--- src/rtl/int2fp_seq.sv ---
// Sequential integer-to-float converter: a leading-zero normalise loop followed by
// one round-to-nearest-even step, with a valid/ready handshake on each side.
module int2fp_seq #(
    parameter int W       = 16,
    parameter int EXP_LEN = 8,
    parameter int MAN     = 7
) (
    input  logic                     clock,
    input  logic                     nreset,
    input  logic                     in_valid,
    output logic                     in_ready,
    input  logic [W-1:0]             in_data,
    input  logic                     in_signed,
    output logic                     out_valid,
    input  logic                     out_ready,
    output logic [EXP_LEN+MAN:0]     out_data,
    output logic                     out_inexact,
    output logic [1:0]               dbg_state
);

    // Handshakes: a transfer happens on a rising edge where valid and ready are both 1;
    // in_ready is high only in IDLE, out_valid only in DONE, and out_data holds until consumed.

    localparam int LZW  = $clog2(W);
    localparam int BIAS = 2 ** (EXP_LEN - 1) - 1;

    typedef enum logic [1:0] {
        IDLE  = 2'd0,
        NORM  = 2'd1,
        ROUND = 2'd2,
        DONE  = 2'd3
    } state_t;

    state_t state, state_next;

    logic [W-1:0]   mag;
    logic [LZW-1:0] lz;
    logic           sign;

    logic           in_neg;
    logic [W-1:0]   in_mag;

    logic [MAN-1:0] man_trunc;
    logic           guard;
    logic           sticky;
    logic           round_up;
    logic [W-1:0]   low_bits;
    logic [MAN:0]   man_sum;
    logic [EXP_LEN:0] exp_base;
    logic [EXP_LEN:0] exp_final;

    // Negating -2**(W-1) wraps to 2**(W-1), which is the correct unsigned magnitude.
    assign in_neg = in_signed & in_data[W-1];
    assign in_mag = in_neg ? -in_data : in_data;

    // Shifting out everything down to the guard bit leaves only the sticky field.
    assign man_trunc = mag[W-2 -: MAN];
    assign guard     = mag[W-2-MAN];
    assign low_bits  = mag << (MAN + 2);
    assign sticky    = |low_bits;
    assign round_up  = guard & (sticky | man_trunc[0]);
    assign man_sum   = {1'b0, man_trunc} + {{MAN{1'b0}}, round_up};
    assign exp_base  = (EXP_LEN+1)'(BIAS + W - 1) - {{(EXP_LEN+1-LZW){1'b0}}, lz};
    assign exp_final = exp_base + {{EXP_LEN{1'b0}}, man_sum[MAN]};

    always_comb begin
        state_next = state;
        in_ready   = 1'b0;
        out_valid  = 1'b0;
        case (state)
            IDLE: begin
                in_ready = 1'b1;
                if (in_valid) state_next = (in_mag == '0) ? DONE : NORM;
            end
            NORM: begin
                if (mag[W-1]) state_next = ROUND;
            end
            ROUND: begin
                state_next = DONE;
            end
            DONE: begin
                out_valid = 1'b1;
                if (out_ready) state_next = IDLE;
            end
            default: state_next = IDLE;
        endcase
    end

    assign dbg_state = state;

    always_ff @(posedge clock or negedge nreset) begin
        if (!nreset) begin
            state       <= IDLE;
            mag         <= '0;
            lz          <= '0;
            sign        <= 1'b0;
            out_data    <= '0;
            out_inexact <= 1'b0;
        end else begin
            state <= state_next;
            case (state)
                IDLE: begin
                    if (in_valid) begin
                        sign <= in_neg;
                        mag  <= in_mag;
                        lz   <= '0;
                        if (in_mag == '0) begin
                            out_data    <= '0;
                            out_inexact <= 1'b0;
                        end
                    end
                end
                NORM: begin
                    if (!mag[W-1]) begin
                        mag <= mag << 1;
                        lz  <= lz + LZW'(1);
                    end
                end
                ROUND: begin
                    out_data    <= {sign, exp_final[EXP_LEN-1:0], man_sum[MAN-1:0]};
                    out_inexact <= guard | sticky;
                end
                default: ;
            endcase
        end
    end

endmodule

--- config.mk ---
export PLATFORM = ihp-sg13g2
export DESIGN_NAME = int2fp_seq
export DESIGN_NICKNAME = d
export VERILOG_FILES = /design/src/rtl/int2fp_seq.sv
export SDC_FILE = /design/constraint.sdc
export NUM_CORES = 1
export LEC_CHECK = 0
export BUFFER_PORTS_ARGS = -buffer_cell sg13g2_buf_2
export CAP_MARGIN = 20
export CORE_MARGIN = 20
export CORE_UTILIZATION = 41
export DETAILED_ROUTE_END_ITERATION = 7
export HOLD_SLACK_MARGIN = 0.06
export PLACE_DENSITY = 0.73
export SYNTH_ARGS = -nofsm -noshare
export SYNTH_HDL_FRONTEND = slang
export SYNTH_SLANG_ARGS = --single-unit
export TNS_END_PERCENT = 5
--- constraint.sdc ---
create_clock -name clock -period 1.6 [get_ports clock]
set_input_delay 0.32 -clock clock [delete_from_list [all_inputs] [get_ports clock]]
set_output_delay 0.32 -clock clock [all_outputs]
set_load 0.05 [all_outputs]
# After elaboration in Yosys (flattened, before gate mapping)
# Cells that the tools add are included.
# word_totals
input_bits,21
regBits,40
# op_classes
add_sub_neg,5
bitwise_logic,4
reduce_logical,10
muxes,20
eq_ne,8
# op_table
op,count
two-way mux 16 bit,5
case mux 16 bit (2 select lines),2
logical NOT 16 bit,1
negator 16 bit,1
"inequality test 2 bit, second input constant",5
AND reduction 3 bit,3
adder 7 x 1 -> 8 bit,1
adder 8 x 1 -> 8 bit,1
two-way mux 2 bit,4
two-way mux 4 bit,2
case mux 2 bit (4 select lines),1
case mux 4 bit (2 select lines),1
"subtractor 8 x 4 -> 8 bit, first input constant",1
OR reduction 7 bit,1
"adder 4 x 1 -> 4 bit, second input constant",1
"equality test 2 bit, second input constant",2
two-way mux 1 bit,4
AND reduction 2 bit,2
nonzero test 2 bit,2
AND 1 bit,2
"equality test 2 x 1 -> 1 bit, second input constant",1
logical NOT 2 bit,1
bitwise OR 1 bit,2
case mux 1 bit (2 select lines),1

# Longest topological paths before layout
# Gate-level depths: netlist of the first run.
# depth
ltp_word,6
ltp_mapped,6
depth_no_buf,4

# Worst setup path after synthesis of the first run
# OpenSTA, ideal clock, no wires.
# synth_path
path_kind,register to register
startpoint,"register state[0], in the netlist dbg_state[0]"
endpoint,register mag[13]
path_stages_with_launch,7
setup_time_ps,133
arrival_time_ps,1203
required_ps,1467
setup_slack_ps,264
synth_period_minus_slack_ps,1336
cell_sequence,dfrbpq_1 > buf_2 > nor2_2 > a22oi_1 > buf_1 > a22oi_1 > nand4_1
# synth_between
elab_chain_len,3
elab_cells_between_ends,7
# synth_rtl
element,line,source
"start, declared",34,"state_t state, state_next;"
"start signal, assigned",100,state <= state_next;
equality test 2 x 1 -> 1 bit / logical NOT 2 bit (equally long branches),101,case (state)
inequality test 2 bit (no line) / nonzero test 2 bit (equally long branches),--,
AND reduction 3 bit (no line),--,
"end signal, assigned",105,mag <= in_mag;
"end signal, assigned",115,mag <= mag << 1;
"end, declared",36,logic [W-1:0] mag;
# Parallel ways exist; a longest one is shown, timed or not.
# A chain may end at the register's enable or synchronous reset.

# Worst setup path after layout of the first run
# layout_path
startpoint,"register state[1], in the netlist dbg_state[1]"
endpoint,output port out_valid
# layout_between
elab_chain_len,2
# layout_rtl
element,line,source
equality test 2 bit,70,case (state)
two-way mux 1 bit,70,
"end, declared",14,"output logic out_valid,"
# Every way passes these cells.

==> flow_summary.json, run 1 <==
{
  "max_slew_margin_pct": 88.06,
  "hold_class": "in2reg",
  "cpMaxStageDelayCell": "dfrbpq_1",
  "antenna_left": 0,
  "post_drt_via_cell_ratio": 6.686,
  "drv_fanout": 0,
  "gp_congestion": 0.5482,
  "wl_metal3_um": 4252,
  "critPathMaxFanout": 6,
  "setup_viol": 0,
  "clock_latency_ns": 0.22,
  "grt.overflow.total": 0,
  "crit_required_ns": 1.28,
  "r2r_setup_slack_ns": 0.39,
  "synth_common_cells": "dfrbpq_1, o21ai_1, nand2_1",
  "worstSetupPathType": "reg2out",
  "area_delta_synth_final_pct": 12.27,
  "syn-num-nets": 306,
  "drv_cap": 0,
  "dpl_cell_area_um2": 4656,
  "finalHoldViolCount": 0,
  "num_vias": 2300,
  "seqPwrFrac_pct": 52.4,
  "netlist_instances": 285,
  "portBuffers": 41,
  "period_share_pct": 85.39,
  "route.metal4.wl_um": 429,
  "chipHeight_um": 142.1,
  "h-tree-depth": 3,
  "yosys.area.top_type": "dfrbpq_1",
  "post-route-min-period_ns": 1.366,
  "p_sw_uw": 1399,
  "synth_cell_types": 32,
  "fillers": 636,
  "n_tap_cell": 0,
  "dp_hpwl_um": 7101,
  "final_max_slew_viol_count": 0,
  "max_freq_mhz": 732.0,
  "core_um2": 10000,
  "yosys_register_bits": 38,
  "grt_antenna_before_repair": 0,
  "comb_power_share_pct": 37.2,
  "ys_warn_count": 1,
  "drc_errors": 0,
  "post-cts-setup-buffers": 0,
  "cts_root_buffer": "buf_4",
  "cts_resized": 0,
  "fin_area_um2": 4797,
  "p_leak_uw": 0.3377,
  "regArea_um2": 1862,
  "worst-path-buf-inv": 3,
  "mappedNetlistArea_um2": 4273,
  "wl_um": 8784,
  "cp_common_cell": "buf_1",
  "ys_dominant_reg_cell": "dfrbpq_1",
  "antennaDiodeCount": 0,
  "synth_most_common_cell": "dfrbpq_1",
  "worstMarginPinSlew_ns": 0.2994,
  "synth_area_leaders": "dfrbpq_1, o21ai_1, a22oi_1",
  "rsz0062_at_grt": "false",
  "grt_first_pass_wirelength_um": 14010,
  "start_util_pct": 42.72,
  "wl_metal2_um": 4089,
  "worst_clock_skew_ns": 0.004802,
  "cts_buffers": 9,
  "final_cells": 344,
  "ys_seq_area_share_pct": 43.57,
  "cts_sinks": 38,
  "clock_power_share_pct": 10.3,
  "peakVddDrop_uv": 5592,
  "path_delay_family": "buffers and inverters",
  "multi_input_area_um2": 2145,
  "synth_top_area_share_pct": 43.57,
  "wire_per_inst_um": 25.53,
  "crit_path_max_incr_delay_ns": 0.25,
  "cp-end-kind": "output port",
  "cp_cell_sequence": "buf_1 > buf_1 > and2_1 > buf_2",
  "grt_pass1_vias": 2340,
  "placementRows": 26,
  "cp-start-kind": "flip-flop",
  "top_layer": "Metal5",
  "nets": 365,
  "cts_tree": "done",
  "tns_ns": 0,
  "power-per-cell-area_nw_per_um2": 838.2,
  "drt_pass1_iterations": 4,
  "p_int_uw": 2621,
  "drive_gt1_share_pct": 16.57,
  "power_uw": 4021,
  "holdBufCountCts": 0,
  "p_sw_share_pct": 34.80,
  "clockBufferDepth": 2,
  "drtIter0Drc": 93,
  "syn_area_per_cell_um2": 14.99,
  "status": "finished clean",
  "ios": 42,
  "die_w_um": 142.1,
  "dp.cells": 333,
  "crit_arrival_ns": 1.05,
  "grt_usage_pct": 6.102,
  "grt_start_max_net_pins": 9,
  "utilization_pct": 47.97,
  "fp.dieArea_um2": 20190,
  "clkSlewWorstSetupHoldPaths_ns": 0.04
}
[power by group through the flow]
| stage | logic, uW | clock network, uW | registers [uW] |
|---|---|---|---|
| after detailed placement | 1500 | 0 | 2130 |
| after global routing | 1650 | 467 | 2150 |
| after global placement | 1480 | 0 | 2120 |
| after floorplan | 854 | 0 | 2340 |
| after CTS | 1510 | 429 | 2110 |
| final | 1500 | 416 | 2110 |
[metrics by stage]
stage / hold WS (ns) / worst slack, ns
floorplan: 0.2623 / 0.2643
detailed placement: 0.2781 / 0.1973
CTS: 0.2300 / 0.2124
global placement: 0.2746 / 0.2349
finish: 0.2364 / 0.2338
global route: 0.2166 / 0.1240
[worst register-to-register path, delay by kind of cell (launching register included)]
kind | cells | stage delay, ns
flip-flops | 1 | 0.24
AO/OA/AOI/OAI | 1 | 0.07
AND/OR/NAND/NOR | 3 | 0.55
buffers and inverters | 1 | 0.23
[path summary, 6_finish.rpt]
check / startpoint / to / cells after the start
max in group asynchronous: nreset / out_data[9] / 3
worst min-delay path: out_ready / dbg_state[0] / 2
worst min register to register: sign / out_data[15] / 2
worst max-delay path: dbg_state[1] / out_valid / 4
min in group asynchronous: nreset / mag[9] / 1
worst max register to register: dbg_state[1] / mag[15] / 5
[cell usage in the layout, fill, tap and decap left out]
cell type,n
and3_1,6
a22oi_1,18
o21ai_1,31
xnor2_1,8
a21o_1,8
nor3_1,8
nand2_1,22
nand3b_1,3
dfrbpq_1,38
or4_1,2
a21oi_1,17
a21o_2,1
nor2_1,21
a221oi_1,2
nand4_1,16
nand3_1,12
nor2_2,2
or3_1,1
buf_4,10
buf_1,23
buf_2,42
and4_1,3
and2_1,4
nor4_1,9
nor4_2,2
nand2b_1,5
mux2_1,1
or2_1,3
xor2_1,4
inv_1,18
nor2b_1,4
[layer usage]
layer   track usage (%)  vias to the layer above
Metal5                0                        -
Metal4           0.1879                        2
Metal3            10.44                       78
Metal2            14.24                     1042
Metal1                -                     1178
[layout make-up]
type	count	share of cell area [%]
Clock buffer	9	2.723
Multi-Input combinational cell	213	44.71
Clock inverter	2	0.2269
Sequential cell	38	38.80
Inverter	16	1.815
Timing Repair Buffer	66	11.72
[flip-flops by register name, summed over array words and instances (netlist names)]
signal / count
out_data: 14
sign: 1
out_inexact: 1
dbg_state: 2
mag: 16
lz: 4
[logic make-up after synthesis]
kind of cell | Yosys count | synth area share [%]
XOR/XNOR | 12 | 4.077
AO/OA/AOI/OAI | 77 | 18.16
AND/OR/NAND/NOR | 123 | 27.52
flip-flops | 38 | 43.57
buffers and inverters | 34 | 6.243
multiplexers | 1 | 0.4247
No activity file was read; power rests on OpenSTA's default activity.
==> run 2: changes to the inputs <==
--- a/config.mk
+++ b/config.mk
@@ -7,11 +7,10 @@
 export LEC_CHECK = 0
 export BUFFER_PORTS_ARGS = -buffer_cell sg13g2_buf_2
 export CAP_MARGIN = 20
-export CORE_MARGIN = 20
 export CORE_UTILIZATION = 41
 export DETAILED_ROUTE_END_ITERATION = 7
 export HOLD_SLACK_MARGIN = 0.06
-export PLACE_DENSITY = 0.73
+export PLACE_DENSITY_LB_ADDON = 0.2
 export SYNTH_ARGS = -nofsm -noshare
 export SYNTH_HDL_FRONTEND = slang
 export SYNTH_SLANG_ARGS = --single-unit
==> run 2 against run 1 <==
  * Critical path depth is the same
  * Wire length shrank 2.7%
  * Highest routed layer is now Metal4
  * Sequential power is essentially flat
==> flow_summary.json, run 2 (synthesis gave the netlist of run 1 again) <==
{
  "cp_cell_sequence": "buf_1 > buf_1 > and2_1 > buf_2",
  "power-per-cell-area_nw_per_um2": 831.8,
  "drv_cap": 0,
  "p_leak_uw": 0.3399,
  "r2r_end": "out_data[14]",
  "holdBufCountCts": 0,
  "cpMaxStageDelayCell": "dfrbpq_1",
  "cts_resized": 0,
  "clock_latency_ns": 0.23,
  "cp-start-kind": "flip-flop",
  "fin_hold_ws_ns": 0.2319,
  "gp_congestion": 0.5119,
  "status": "finished clean",
  "post-cts-setup-buffers": 0,
  "cts_sinks": 38,
  "worstSetupPathType": "reg2out",
  "setup_viol": 0,
  "tns_ns": 0,
  "path_depth": 4,
  "start_util_pct": 42.72,
  "worstMarginPinSlew_ns": 0.2924,
  "rr_startpoint": "dbg_state[1]",
  "area_delta_synth_final_pct": 12.65,
  "hold_class": "in2reg",
  "crit_required_ns": 1.28,
  "pre_cts_slack_ns": 0.1657,
  "critical_path.endpoint": "out_valid",
  "period_share_pct": 88.28,
  "grt_usage_pct": 6.426,
  "wl_um": 8546,
  "regMostFlops": "mag",
  "post_drt_via_cell_ratio": 6.614,
  "drv_fanout": 0,
  "peakVddDrop_uv": 5805,
  "largest_register_ffs": 16,
  "crit_arrival_ns": 1.09,
  "grt.overflow.total": 0,
  "path_delay_family": "buffers and inverters",
  "grt_antenna_before_repair": 0,
  "chipHeight_um": 137.1,
  "r2r_setup_slack_ns": 0.39,
  "clkSlewWorstSetupHoldPaths_ns": 0.04,
  "worst-path-buf-inv": 3,
  "clockBufferDepth": 2,
  "dp.cells": 336,
  "fin_ws_ns": 0.1875,
  "cts_buffers": 9,
  "dp_hpwl_um": 6796,
  "startpoint": "dbg_state[1]",
  "crit_path_max_incr_delay_ns": 0.27,
  "critPathMaxFanout": 8,
  "finalHoldViolCount": 0,
  "h-tree-depth": 3,
  "cts_tree": "done",
  "n_tap_cell": 0,
  "drive_gt1_share_pct": 16.43,
  "wire_per_inst_um": 24.63,
  "worst_clock_skew_ns": 0.003910,
  "grt_pass1_vias": 2348,
  "final_cells": 347,
  "cp_common_cell": "buf_1",
  "rsz0062_at_grt": "false",
  "num_vias": 2295,
  "core_um2": 10000,
  "antenna_left": 0,
  "fp.dieArea_um2": 18790,
  "final_cell_mix": "buf_2, dfrbpq_1, o21ai_1, buf_1, nand2_1",
  "antennaDiodeCount": 0,
  "post-route-min-period_ns": 1.412,
  "final_common_cell": "buf_2",
  "max_freq_mhz": 708.0,
  "drc_errors": 0,
  "portBuffers": 41,
  "reg2reg_depth": 6,
  "largestRegisters": "mag x16, out_data x14, lz x4",
  "ios": 42,
  "grt_start_max_net_pins": 9,
  "power_uw": 4004,
  "drtIter0Drc": 150,
  "nets": 368,
  "die_w_um": 137.1,
  "cts_root_buffer": "buf_4",
  "grt_first_pass_wirelength_um": 14070,
  "cp-end-kind": "output port",
  "placementRows": 26,
  "drt_pass1_iterations": 4,
  "max_slew_margin_pct": 88.34,
  "final_max_slew_viol_count": 0
}
run 2: final cells by class:
cell class,instances,area (um^2)
repair buffers,69,578.8
inverters,16,87.09
clock inverters,2,10.89
fillers,619,5187
clock buffers,9,130.6
flip-flops and latches,38,1862
multi-input cells,213,2145
run 2: metrics by stage:
| stage | utilization, % | cell area, um^2 |
|---|---|---|
| after floorplan | - | 4273 |
| after global placement | 46.72 | 4672 |
| after detailed placement | 46.72 | 4672 |
| after CTS | 48.13 | 4814 |
| after global routing | 48.13 | 4814 |
| final | 48.13 | 4814 |
run 2: report_power, final:
group          switching (uW)  internal, uW
Sequential                228          1880
Combinational             946           532
Clock                     213           210
run 2: metal layers:
metal / wire (um) / global-route usage (%) / share of wire [%]
Metal2: 4055 / 15.11 / 47
Metal3: 4243 / 11.04 / 50
Metal4: 247 / 0.02449 / 2.9
Metal5: 0 / 0 / 0
run 2: how the worst min path moves through the flow:
stage,to,cells after the start,slack (ns),startpoint
global placement,sign,2,0.28,sign
finish,dbg_state[0],2,0.23,out_ready
CTS,dbg_state[0],2,0.22,out_ready
floorplan,out_data[15],2,0.26,sign
global route,dbg_state[0],2,0.22,out_ready
detailed placement,sign,2,0.28,sign
